`src/rtl/nokia_lcd_sequencer_pkg.sv`:
```
// rtl/nokia_lcd_sequencer_pkg.sv - shared types and PCD8544 command constants for the LCD sequencer
// Contents: main/byte-handshake FSM state enums, command byte constants,
//           init-list length and the init-list lookup function.
package nokia_lcd_pkg;

    typedef enum logic [3:0] {
        ST_RST_LOW,
        ST_RST_WAIT,
        ST_INIT,
        ST_IDLE,
        ST_INV,
        ST_ADDR,
        ST_FB_RD,
        ST_FB_TX,
        ST_DONE
    } main_state_e;

    typedef enum logic [1:0] {
        TX_IDLE,
        TX_REQ,
        TX_WAIT
    } tx_state_e;

    localparam logic [7:0] FUNC_EXT  = 8'h21;
    localparam logic [7:0] TEMP      = 8'h04;
    localparam logic [7:0] BIAS      = 8'h14;
    localparam logic [7:0] FUNC_BAS  = 8'h20;
    localparam logic [7:0] DISP_NORM = 8'h0C;
    localparam logic [7:0] DISP_INV  = 8'h0D;
    localparam logic [7:0] SET_X0    = 8'h80;
    localparam logic [7:0] SET_Y0    = 8'h40;

    localparam int INIT_LEN = 6;

    // Init list: extended mode, contrast, temp coeff, bias, basic mode, display control.
    function automatic logic [7:0] init_byte(input logic [2:0] idx, input logic [7:0] vop,
                                             input logic inv);
        case (idx)
            3'd0:    init_byte = FUNC_EXT;
            3'd1:    init_byte = vop;
            3'd2:    init_byte = TEMP;
            3'd3:    init_byte = BIAS;
            3'd4:    init_byte = FUNC_BAS;
            default: init_byte = inv ? DISP_INV : DISP_NORM;
        endcase
    endfunction

endpackage

```
`src/rtl/nokia_lcd_sequencer_if.sv`:
```
// rtl/nokia_lcd_sequencer_if.sv - sequencer-to-spi_master byte interface
// Signals: start (byte request), data (byte), cmd (0=command, 1=RAM data),
//          div (spi_master clock divider), busy (spi_master busy).
// Modports: master = sequencer side, slave = spi_master side.
interface nokia_lcd_sequencer_if;
    logic        start;
    logic [7:0]  data;
    logic        cmd;
    logic [15:0] div;
    logic        busy;

    modport master (output start, output data, output cmd, output div, input busy);
    modport slave  (input start, input data, input cmd, input div, output busy);
endinterface

```
`src/rtl/nokia_lcd_sequencer_byte_tx.sv`:
```
// rtl/nokia_lcd_sequencer_byte_tx.sv - one-byte start/busy handshake towards spi_master
// Ports: clk, reset (async, active-high); go_i/byte_i/cmd_i request a byte (accepted when idle);
//        spi_busy_i from spi_master; spi_start_o/spi_data_o/spi_cmd_o to spi_master;
//        done_o pulses for one cycle when spi_master has finished the byte.
module lcd_byte_tx
    import nokia_lcd_pkg::*;
(
    input  logic       clk,
    input  logic       reset,
    input  logic       go_i,
    input  logic [7:0] byte_i,
    input  logic       cmd_i,
    input  logic       spi_busy_i,
    output logic       spi_start_o,
    output logic [7:0] spi_data_o,
    output logic       spi_cmd_o,
    output logic       done_o
);

    tx_state_e  state_q, state_d;
    logic [7:0] data_q, data_d;
    logic       cmd_q, cmd_d;

    always_ff @(posedge clk or posedge reset) begin
        if (reset) begin
            state_q <= TX_IDLE;
            data_q  <= 8'h00;
            cmd_q   <= 1'b0;
        end else begin
            state_q <= state_d;
            data_q  <= data_d;
            cmd_q   <= cmd_d;
        end
    end

    // start stays high up to and including the first cycle busy is seen (acceptance),
    // so spi_master can never miss it and never sees it again afterwards.
    always_comb begin
        state_d     = state_q;
        data_d      = data_q;
        cmd_d       = cmd_q;
        spi_start_o = 1'b0;
        done_o      = 1'b0;
        case (state_q)
            TX_IDLE: begin
                if (go_i) begin
                    data_d  = byte_i;
                    cmd_d   = cmd_i;
                    state_d = TX_REQ;
                end
            end
            TX_REQ: begin
                spi_start_o = 1'b1;
                if (spi_busy_i) state_d = TX_WAIT;
            end
            TX_WAIT: begin
                if (!spi_busy_i) begin
                    done_o  = 1'b1;
                    state_d = TX_IDLE;
                end
            end
            default: state_d = TX_IDLE;
        endcase
    end

    assign spi_data_o = data_q;
    assign spi_cmd_o  = cmd_q;

endmodule

```
`src/rtl/nokia_lcd_sequencer.sv`:
```
// rtl/nokia_lcd_sequencer.sv - PCD8544 (Nokia 5110) reset/init/framebuffer sequencer for spi_master
// Ports: clk, reset (async, active-high); refresh_req_i (request a frame); fb_data_i (RAM data,
//        1-cycle latency); invert_i (only with LCD_INVERT_EN); fb_addr_o (RAM address);
//        lcd_rst_n_o (LCD reset pin); init_done_o; frame_busy_o; frame_done_o (1-cycle pulse);
//        spi (nokia_lcd_sequencer_if.master) to spi_master.
// Optional feature macro: LCD_INVERT_EN (adds invert_i and display-inversion control).
module nokia_lcd_sequencer
    import nokia_lcd_pkg::*;
#(
    parameter logic [15:0] RST_LOW_CYC  = 16'd50000,
    parameter logic [15:0] RST_WAIT_CYC = 16'd50000,
    parameter logic [15:0] SPI_DIV      = 16'd8,
    parameter logic [7:0]  VOP          = 8'hB1,
    parameter logic [9:0]  FB_BYTES     = 10'd504
) (
    input  logic                         clk,
    input  logic                         reset,
    input  logic                         refresh_req_i,
    input  logic [7:0]                   fb_data_i,
`ifdef LCD_INVERT_EN
    input  logic                         invert_i,
`endif
    output logic [8:0]                   fb_addr_o,
    output logic                         lcd_rst_n_o,
    output logic                         init_done_o,
    output logic                         frame_busy_o,
    output logic                         frame_done_o,
    nokia_lcd_sequencer_if.master        spi
);

    main_state_e state_q, state_d;
    logic [15:0] cnt_q, cnt_d;
    logic [2:0]  idx_q, idx_d;
    logic        wait_q, wait_d;
    logic [8:0]  addr_q, addr_d;
    logic        pending_q, pending_d;
    logic        init_done_q, init_done_d;
    logic        busy_q, busy_d;
    logic        rstn_q, rstn_d;
    logic        inv_q;

    logic        sending;
    logic        tx_go;
    logic [7:0]  tx_byte;
    logic        tx_cmd;
    logic        tx_done;

`ifdef LCD_INVERT_EN
    logic        inv_d;
    always_ff @(posedge clk or posedge reset) begin
        if (reset) inv_q <= 1'b0;
        else       inv_q <= inv_d;
    end
`else
    assign inv_q = 1'b0;
`endif

    always_ff @(posedge clk or posedge reset) begin
        if (reset) begin
            state_q     <= ST_RST_LOW;
            cnt_q       <= 16'd0;
            idx_q       <= 3'd0;
            wait_q      <= 1'b0;
            addr_q      <= 9'd0;
            pending_q   <= 1'b0;
            init_done_q <= 1'b0;
            busy_q      <= 1'b0;
            rstn_q      <= 1'b0;
        end else begin
            state_q     <= state_d;
            cnt_q       <= cnt_d;
            idx_q       <= idx_d;
            wait_q      <= wait_d;
            addr_q      <= addr_d;
            pending_q   <= pending_d;
            init_done_q <= init_done_d;
            busy_q      <= busy_d;
            rstn_q      <= rstn_d;
        end
    end

    always_comb begin
        state_d     = state_q;
        cnt_d       = cnt_q;
        idx_d       = idx_q;
        wait_d      = wait_q;
        addr_d      = addr_q;
        pending_d   = pending_q | refresh_req_i;
        init_done_d = init_done_q;
        busy_d      = busy_q;
        rstn_d      = rstn_q;
`ifdef LCD_INVERT_EN
        inv_d       = inv_q;
`endif
        sending     = 1'b0;
        tx_byte     = 8'h00;
        tx_cmd      = 1'b0;
        case (state_q)
            ST_RST_LOW: begin
                if (cnt_q == RST_LOW_CYC - 16'd1) begin
                    cnt_d   = 16'd0;
                    rstn_d  = 1'b1;
                    state_d = ST_RST_WAIT;
                end else begin
                    cnt_d = cnt_q + 16'd1;
                end
            end
            ST_RST_WAIT: begin
                if (cnt_q == RST_WAIT_CYC - 16'd1) begin
                    cnt_d   = 16'd0;
                    idx_d   = 3'd0;
                    state_d = ST_INIT;
`ifdef LCD_INVERT_EN
                    inv_d   = invert_i;
`endif
                end else begin
                    cnt_d = cnt_q + 16'd1;
                end
            end
            ST_INIT: begin
                sending = 1'b1;
                tx_byte = init_byte(idx_q, VOP, inv_q);
                if (tx_done) begin
                    if (idx_q == 3'(INIT_LEN - 1)) begin
                        init_done_d = 1'b1;
                        state_d     = ST_IDLE;
                    end else begin
                        idx_d = idx_q + 3'd1;
                    end
                end
            end
            ST_IDLE: begin
`ifdef LCD_INVERT_EN
                // An inversion change is applied before any pending frame.
                if (invert_i != inv_q) begin
                    inv_d   = invert_i;
                    state_d = ST_INV;
                end else
`endif
                if (pending_q) begin
                    // A request arriving in this very cycle still counts for the next frame.
                    pending_d = refresh_req_i;
                    busy_d    = 1'b1;
                    idx_d     = 3'd0;
                    state_d   = ST_ADDR;
                end
            end
            ST_INV: begin
                sending = 1'b1;
                tx_byte = inv_q ? DISP_INV : DISP_NORM;
                if (tx_done) state_d = ST_IDLE;
            end
            ST_ADDR: begin
                sending = 1'b1;
                tx_byte = idx_q[0] ? SET_Y0 : SET_X0;
                if (tx_done) begin
                    if (idx_q[0]) state_d = ST_FB_RD;
                    else          idx_d   = 3'd1;
                end
            end
            ST_FB_RD: begin
                state_d = ST_FB_TX;
            end
            ST_FB_TX: begin
                // fb_data_i is valid here because the address was presented in ST_FB_RD;
                // the byte is captured by lcd_byte_tx when the request is issued.
                sending = 1'b1;
                tx_byte = fb_data_i;
                tx_cmd  = 1'b1;
                if (tx_done) begin
                    if ({1'b0, addr_q} == FB_BYTES - 10'd1) begin
                        addr_d  = 9'd0;
                        busy_d  = 1'b0;
                        state_d = ST_DONE;
                    end else begin
                        addr_d  = addr_q + 9'd1;
                        state_d = ST_FB_RD;
                    end
                end
            end
            ST_DONE: begin
                state_d = ST_IDLE;
            end
            default: state_d = ST_RST_LOW;
        endcase

        // One request per byte: wait_q is set when a byte is issued and cleared on its completion.
        tx_go = sending & ~wait_q;
        if (tx_go)   wait_d = 1'b1;
        if (tx_done) wait_d = 1'b0;
    end

    lcd_byte_tx u_byte_tx (
        .clk        (clk),
        .reset      (reset),
        .go_i       (tx_go),
        .byte_i     (tx_byte),
        .cmd_i      (tx_cmd),
        .spi_busy_i (spi.busy),
        .spi_start_o(spi.start),
        .spi_data_o (spi.data),
        .spi_cmd_o  (spi.cmd),
        .done_o     (tx_done)
    );

    assign spi.div      = SPI_DIV;
    assign fb_addr_o    = addr_q;
    assign lcd_rst_n_o  = rstn_q;
    assign init_done_o  = init_done_q;
    assign frame_busy_o = busy_q;
    assign frame_done_o = (state_q == ST_DONE);

endmodule

```
`src/flat_wrapper.sv`:
```
// flat-port wrapper written by rule: the top's interface ports become plain ports
module nokia_lcd_sequencer_flat import nokia_lcd_pkg::*;
#(
    parameter logic [15:0] RST_LOW_CYC  = 16'd50000,
    parameter logic [15:0] RST_WAIT_CYC = 16'd50000,
    parameter logic [15:0] SPI_DIV      = 16'd8,
    parameter logic [7:0]  VOP          = 8'hB1,
    parameter logic [9:0]  FB_BYTES     = 10'd504
)
  (clk, reset, refresh_req_i, fb_data_i, fb_addr_o, lcd_rst_n_o, init_done_o, frame_busy_o, frame_done_o, spi_start, spi_data, spi_cmd, spi_div, spi_busy);
  nokia_lcd_sequencer_if spi_i ();
  input  logic clk;
  input  logic reset;
  input  logic refresh_req_i;
  input  logic [7:0] fb_data_i;
  output logic [8:0] fb_addr_o;
  output logic lcd_rst_n_o;
  output logic init_done_o;
  output logic frame_busy_o;
  output logic frame_done_o;
  output wire logic [$bits(spi_i.start)-1:0] spi_start;
  output wire logic [$bits(spi_i.data)-1:0] spi_data;
  output wire logic [$bits(spi_i.cmd)-1:0] spi_cmd;
  output wire logic [$bits(spi_i.div)-1:0] spi_div;
  input wire logic [$bits(spi_i.busy)-1:0] spi_busy;
  assign spi_start = spi_i.start;
  assign spi_data = spi_i.data;
  assign spi_cmd = spi_i.cmd;
  assign spi_div = spi_i.div;
  assign spi_i.busy = spi_busy;
  nokia_lcd_sequencer #(.RST_LOW_CYC(RST_LOW_CYC), .RST_WAIT_CYC(RST_WAIT_CYC), .SPI_DIV(SPI_DIV), .VOP(VOP), .FB_BYTES(FB_BYTES)) u_core (.clk(clk), .reset(reset), .refresh_req_i(refresh_req_i), .fb_data_i(fb_data_i), .fb_addr_o(fb_addr_o), .lcd_rst_n_o(lcd_rst_n_o), .init_done_o(init_done_o), .frame_busy_o(frame_busy_o), .frame_done_o(frame_done_o), .spi(spi_i));
endmodule
```
`config.mk`:
```
export PLATFORM = asap7
export DESIGN_NAME = nokia_lcd_sequencer_flat
export DESIGN_NICKNAME = d
export VERILOG_FILES = /design/src/rtl/nokia_lcd_sequencer_pkg.sv /design/src/rtl/nokia_lcd_sequencer_if.sv /design/src/rtl/nokia_lcd_sequencer_byte_tx.sv /design/src/rtl/nokia_lcd_sequencer.sv /design/src/flat_wrapper.sv
export SDC_FILE = /design/constraint.sdc
export NUM_CORES = 1
export LEC_CHECK = 0
export ABC_AREA = 1
export BUFFER_PORTS_ARGS = -buffer_cell BUFx2_ASAP7_75t_R
export CAP_MARGIN = 0
export CORE_MARGIN = 1
export CORE_UTILIZATION = 60
export CORNER = BC
export CTS_BUF_LIST = BUFx8_ASAP7_75t_R
export DETAILED_ROUTE_END_ITERATION = 8
export PLACE_DENSITY_LB_ADDON = 0.2
export REMOVE_ABC_BUFFERS = 1
export SLEW_MARGIN = 20
export SYNTH_ARGS = -nofsm -noshare
export SYNTH_HDL_FRONTEND = slang
export SYNTH_SLANG_ARGS = --single-unit
```
`constraint.sdc`:
```
# times in ps, capacitances in fF
create_clock -name clk -period 360 [get_ports clk]
set_input_delay 54 -clock clk [delete_from_list [all_inputs] [get_ports clk]]
set_output_delay 54 -clock clk [all_outputs]
set_load 1 [all_outputs]
```
==> flow_summary.json, run 1 <==
{
  "outcome": "finished, final reports clean",
  "viasPerCell": 6.14,
  "reg2regPathDepth": 6,
  "arrival_ps": 275,
  "finalCriticalPeriod_ps": 253,
  "min_path_type": "in2reg",
  "die_area_um2": 118,
  "cts_setup_buffers": 0,
  "wl_m2_um": 285,
  "hold_path_end": "u_core.u_byte_tx.spi_data_o[1]",
  "crit_chain": "NAND2x2 -> NOR2x2 -> AO21x1 -> NAND2x1 -> NOR2x1 -> AOI22x1",
  "p_per_area_nw_per_um2": 17900,
  "crit_buf_inv": 0,
  "clock_path_buffers": 2,
  "drc": 0,
  "slew_headroom": 0.577,
  "drt_iter0_drc": 65,
  "cts_made_buffers": 5,
  "cts_hold_buf": 0,
  "synth.most_common_cell": "INVx1",
  "irDropWorstVdd_mv": 5.09,
  "period_share": 0.703,
  "finalHoldViolations": 0,
  "dp.cells": 504,
  "grt_pass1_wl_um": 1310,
  "portBuffers": 34,
  "fin_ws_ps": 107,
  "syn-cell-area_um2": 47.1,
  "rrSetupSlack_ps": 107,
  "ios": 51,
  "startpoint_type": "flop",
  "drv_slew": 0,
  "path_clk_slew_ps": 14,
  "max_freq_mhz": 3950,
  "ys_warn_count": 1,
  "rsz0062_at_grt": "no",
  "finalWeightedCongestion": 0.570,
  "grt_max_degree": 28,
  "cts_tree": "built",
  "tightestPinTransition_ps": 135,
  "fin_cells": 511,
  "ys.flop_type": "DFFASRHQNx1",
  "ys_ff_latch": 48,
  "drive_gt1_frac": 0.210,
  "grt_usage": 0.0828,
  "cts.sinks": 48,
  "fillers": 449,
  "dr_wl_m4_um": 73,
  "tns_ps": 0,
  "async_reset_ff_frac": 1.00,
  "cap_violations": 0,
  "reg2reg_to": "u_core.u_byte_tx.spi_data_o[2]",
  "grt_overflow_total": 0,
  "dr.pass1.iters": 2,
  "syn2layout_area_growth_pct": 14.3,
  "dieHeight_um": 10.9,
  "worstPathRequired_ps": 382,
  "whs_ps": 27.3,
  "synth.avg_cell_area_um2": 0.130,
  "cp_slowest_cell": "DFFASRHQNx1",
  "fin_nets": 459,
  "wl_m3_um": 397,
  "hold_depth": 2,
  "synth.largest_area_cell": "DFFASRHQNx1",
  "yosys.area.top_type_share": 0.386,
  "hp-start": "fb_data_i[1]",
  "r2r_start": "u_core.state_q[3]",
  "dp_hpwl_um": 633,
  "diodes": 0,
  "cts_root_buf": "BUFx8",
  "synthTopCellsByArea": "DFFASRHQNx1 (39%), NAND2x1 (8.5%), NOR2x1 (8.5%)",
  "path_class": "reg2reg",
  "ys_seq_area_frac": 0.386,
  "final_antenna_net_count": 0,
  "cp_max_fo": 12,
  "pre_cts_ws_ps": 111,
  "rows": 32,
  "slowest_delay_ps": 64,
  "fin_skew_ps": 2.16,
  "placeableCoreArea_um2": 76.0,
  "yosys-top-cells-count": "INVx1 (61), DFFASRHQNx1 (48), NAND2x1 (46), NOR2x1 (46)",
  "wl_per_cell_um": 1.53,
  "grt_pass1_vias": 2998,
  "clock_latency_ps": 37,
  "cts_resized": 0,
  "cellLeakagePower_nw": 27.2,
  "end_kind": "flop",
  "crit_family": "simple AND/OR/NAND/NOR gates",
  "fp.dieW_um": 10.9,
  "syn_inst": 363,
  "htree_levels": 2,
  "drt_wl_total_um": 780,
  "via_count": 3139,
  "initial_core_util": 0.619,
  "finalSetupViolCount": 0,
  "synthDistinctLibCells": 35
}
[through the flow]
step | util | cell area (um2) | power [W]
2_1_floorplan | - | 48.2 | 0.000743
4_1_cts | 0.708 | 53.8 | 0.000964
3_3_place_gp | 0.692 | 52.6 | 0.000807
6_report | 0.708 | 53.8 | 0.000961
3_5_place_dp | 0.692 | 52.6 | 0.000813
5_1_grt | 0.708 | 53.8 | 0.000997
[sequential cells by signal, summed over array words and instances (netlist names)]
signal	cells
u_core.fb_addr_o	9
u_core.u_byte_tx.state_q	2
u_core.u_byte_tx.spi_data_o	8
u_core.wait_q	1
u_core.init_done_o	1
u_core.pending_q	1
u_core.cnt_q	16
u_core.u_byte_tx.spi_cmd_o	1
u_core.frame_busy_o	1
u_core.lcd_rst_n_o	1
u_core.state_q	4
u_core.idx_q	3
[final cells by class]
class | instances | area (um2) | area share
inverter | 64 | 2.86 | 0.0531
clock buffer | 7 | 1.22 | 0.0228
tap | 64 | 1.87 | 0.0347
sequential | 48 | 18.2 | 0.338
multi-input combinational | 229 | 24.3 | 0.452
timing repair buffer | 35 | 2.57 | 0.0477
tie | 64 | 2.80 | 0.0520
[power breakdown]
part           internal [W]  switching (W)
logic              0.000210       0.000315
registers          0.000234      0.0000512
clock network     0.0000879      0.0000632
[metal layers]
metal	track usage	share of wire
M5	0.0215	0.032
M6	0	0
M2	0.185	0.37
M3	0.172	0.51
M7	0	0
M4	0.0251	0.094
[worst register-to-register path: stages, from the launching register on]
cell,delay [ps]
DFFASRHQNx1,64
NAND2x2,33
NOR2x2,32
AO21x1,28
NAND2x1,40
NOR2x1,28
AOI22x1,16
[worst max path at each step]
stage               slack (ps)                              to  cells past startpoint               from
finish                     107  u_core.u_byte_tx.spi_data_o[2]                      6  u_core.state_q[3]
global route                97  u_core.u_byte_tx.spi_data_o[2]                      6  u_core.state_q[3]
CTS                        108  u_core.u_byte_tx.spi_data_o[2]                      6  u_core.state_q[3]
detailed placement         111  u_core.u_byte_tx.spi_data_o[2]                      6  u_core.state_q[3]
global placement           116  u_core.u_byte_tx.spi_data_o[2]                      6  u_core.state_q[3]
floorplan                  127  u_core.u_byte_tx.spi_data_o[2]                      6  u_core.state_q[3]
[logic make-up after synthesis]
family / synth area share
AOI/OAI and AO/OA: 0.144
other: 0.00186
xor gates and xnor gates: 0.0412
DFF: 0.386
and+or+nand+nor: 0.331
buffers and inverters: 0.0956
[placed cells by master, fill, tap and decap left out, types with 2 or more instances in the layout]
cell type / instances
AND4x1: 2
AND3x1: 15
AND2x2: 17
NAND2x1: 46
NOR2x2: 6
DFFASRHQNx1: 48
AO21x1: 15
AOI21x1: 11
NAND3x1: 9
NOR2x1: 46
NAND2x2: 4
BUFx2: 34
OA21x2: 7
NOR3x1: 5
OAI21x1: 13
AOI22x1: 7
INVx1: 61
BUFx8: 7
XOR2x2: 11
TIEHIx1: 49
TIELOx1: 15
AND5x1: 2
INVx2: 2
OR4x1: 4
Power figures use the tool's default switching activity.
==> run 2, diff against run 1 <==
--- a/config.mk
+++ b/config.mk
@@ -9,7 +9,7 @@
 export BUFFER_PORTS_ARGS = -buffer_cell BUFx2_ASAP7_75t_R
 export CAP_MARGIN = 0
 export CORE_MARGIN = 1
-export CORE_UTILIZATION = 60
+export CORE_UTILIZATION = 54
 export CORNER = BC
 export CTS_BUF_LIST = BUFx8_ASAP7_75t_R
 export DETAILED_ROUTE_END_ITERATION = 8
==> constraint.sdc (replaced) <==
# times in ps, capacitances in fF
create_clock -name clk -period 230 [get_ports clk]
set_input_delay 34.5 -clock clk [delete_from_list [all_inputs] [get_ports clk]]
set_output_delay 34.5 -clock clk [all_outputs]
set_load 1 [all_outputs]
==> run 2 against run 1 <==
Via count down 1.2%. Wire length is 2.1% lower. Largest cell class unchanged. Critical path type unchanged. Clock skew increased by 0.27 ps. First-iteration DRC count decreased by 25%. Combinational power rose by 67%.
==> flow_summary.json, run 2 (synthesis results as in run 1) <==
{
  "outcome": "finished, final reports clean",
  "largest-register": "u_core.cnt_q",
  "min_path_type": "in2reg",
  "die_area_um2": 129,
  "fin_nets": 470,
  "clock_latency_ps": 37,
  "cts_made_buffers": 5,
  "p_per_area_nw_per_um2": 27600,
  "fp.dieW_um": 11.3,
  "grt_overflow_total": 0,
  "path_clk_slew_ps": 13,
  "wl_m2_um": 280,
  "end_kind": "flop",
  "viasPerCell": 5.89,
  "final_cell_mix": "INVx1 (62), TIEHIx1 (49), DFFASRHQNx1 (48), NOR2x1 (46), NAND2x1 (46)",
  "htree_levels": 2,
  "grt_pass1_wl_um": 1300,
  "place_area_um2": 53.7,
  "pre_cts_ws_ps": 17.1,
  "stdcell_area_um2": 54.7,
  "period_share": 0.943,
  "dr.pass1.iters": 3,
  "syn2layout_area_growth_pct": 16.2,
  "cp.depth": 6,
  "dieHeight_um": 11.3,
  "crit_family": "simple AND/OR/NAND/NOR gates",
  "diodes": 0,
  "grt_max_degree": 49,
  "cts_setup_buffers": 0,
  "reg2reg_to": "u_core.u_byte_tx.spi_data_o[2]",
  "finalHoldViolations": 0,
  "drt_iter0_drc": 49,
  "grt_pass1_vias": 3041,
  "drc": 0,
  "dr_wl_m4_um": 48,
  "rsz0062_at_grt": "no",
  "final_common_cell": "INVx1",
  "cts_hold_buf": 0,
  "cp-endpoint": "u_core.u_byte_tx.spi_data_o[2]",
  "drv_slew": 0,
  "wl_per_cell_um": 1.45,
  "use_m4": 0.0254,
  "finalSetupViolCount": 0,
  "largest_reg_flops": 16,
  "cellLeakagePower_nw": 28.1,
  "tns_ps": 0,
  "cts_root_buf": "BUFx8",
  "crit_chain": "NAND2x2 -> NOR2x2 -> AO21x1 -> NAND2x1 -> NOR2x1 -> AOI22x1",
  "cp_slowest_cell": "DFFASRHQNx1",
  "path_class": "reg2reg",
  "fin_cells": 526,
  "clock_path_buffers": 2,
  "finalPower_w": 0.00151,
  "cap_violations": 0,
  "reg2regPathDepth": 6,
  "via_count": 3100,
  "cts_tree": "built",
  "drive_gt1_frac": 0.227,
  "dp_hpwl_um": 623,
  "portBuffers": 34,
  "m2_usage": 0.163,
  "slowest_delay_ps": 59,
  "worstPathRequired_ps": 252,
  "fin_skew_ps": 2.43,
  "wl_m3_um": 402,
  "fillers": 482,
  "final_antenna_net_count": 0,
  "r2r_start": "u_core.state_q[2]",
  "startpoint_type": "flop",
  "cts.sinks": 48,
  "grt_usage": 0.0778,
  "cts_resized": 0,
  "irDropWorstVdd_mv": 6.79,
  "arrival_ps": 239,
  "finalWeightedCongestion": 0.532,
  "finalCriticalPeriod_ps": 217,
  "dp.cells": 519,
  "fin_ws_ps": 13.1,
  "crit_start": "u_core.state_q[2]",
  "max_freq_mhz": 4610,
  "hp-start": "refresh_req_i",
  "cp_max_fo": 11,
  "crit_buf_inv": 0,
  "regArea_um2": 18.2,
  "hold_depth": 2,
  "rows": 34,
  "grt.busiest_layer": "M3",
  "multi_input_area_um2": 24.3,
  "tightestPinTransition_ps": 106,
  "rrSetupSlack_ps": 13,
  "use_m3": 0.168,
  "drt_wl_total_um": 764,
  "placeableCoreArea_um2": 85.3,
  "slew_headroom": 0.667,
  "ios": 51,
  "initial_core_util": 0.552
}
==> run 2: cell count changes in the layout (fill, tap and decap cells not counted), sizes merged <==
| cell | delta |
|---|---|
| BUF | +9 |
| INV | +2 |
==> run 2: layout make-up <==
cell class,count,share of cell area
tap,68,0.0362
clock inverter,2,0.00187
timing repair buffer,46,0.0655
multi-input combinational,229,0.444
clock buffer,5,0.0160
inverter,64,0.0522
sequential,48,0.333
tie,64,0.0512
==> run 2: how the worst min path moves through the flow <==
stage / endpoint
2_1_floorplan: u_core.pending_q
6_report: u_core.pending_q
3_5_place_dp: u_core.lcd_rst_n_o
4_1_cts: u_core.pending_q
3_3_place_gp: u_core.lcd_rst_n_o
5_1_grt: u_core.pending_q
==> run 2: power by group <==
group	internal [W]	switching (W)
logic	0.000362	0.000517
clock network	0.000101	0.0000985
registers	0.000365	0.0000647
total	0.000829	0.000681
==> run 2: per-stage QoR <==
stage | hold slack, ps | utilization
CTS | 7.86 | 0.642
floorplan | 35.8 | -
global route | 6.92 | 0.642
finish | 7.72 | 0.642
global placement | 37.2 | 0.630
detailed placement | 38.1 | 0.630
==> run 2: per-layer routing <==
metal  vias up  part of all wire
M4          37             0.063
M3         121              0.53
M6           0                 0
M5           0             0.042
M7           -                 0
M2        1696              0.37
M1        1246                 -
==> run 2: worst register-to-register path: stages (launching register included) <==
cell         delay, ps
DFFASRHQNx1         59
NAND2x2             29
NOR2x2              15
AO21x1              23
NAND2x1             36
NOR2x1              25
AOI22x1             15
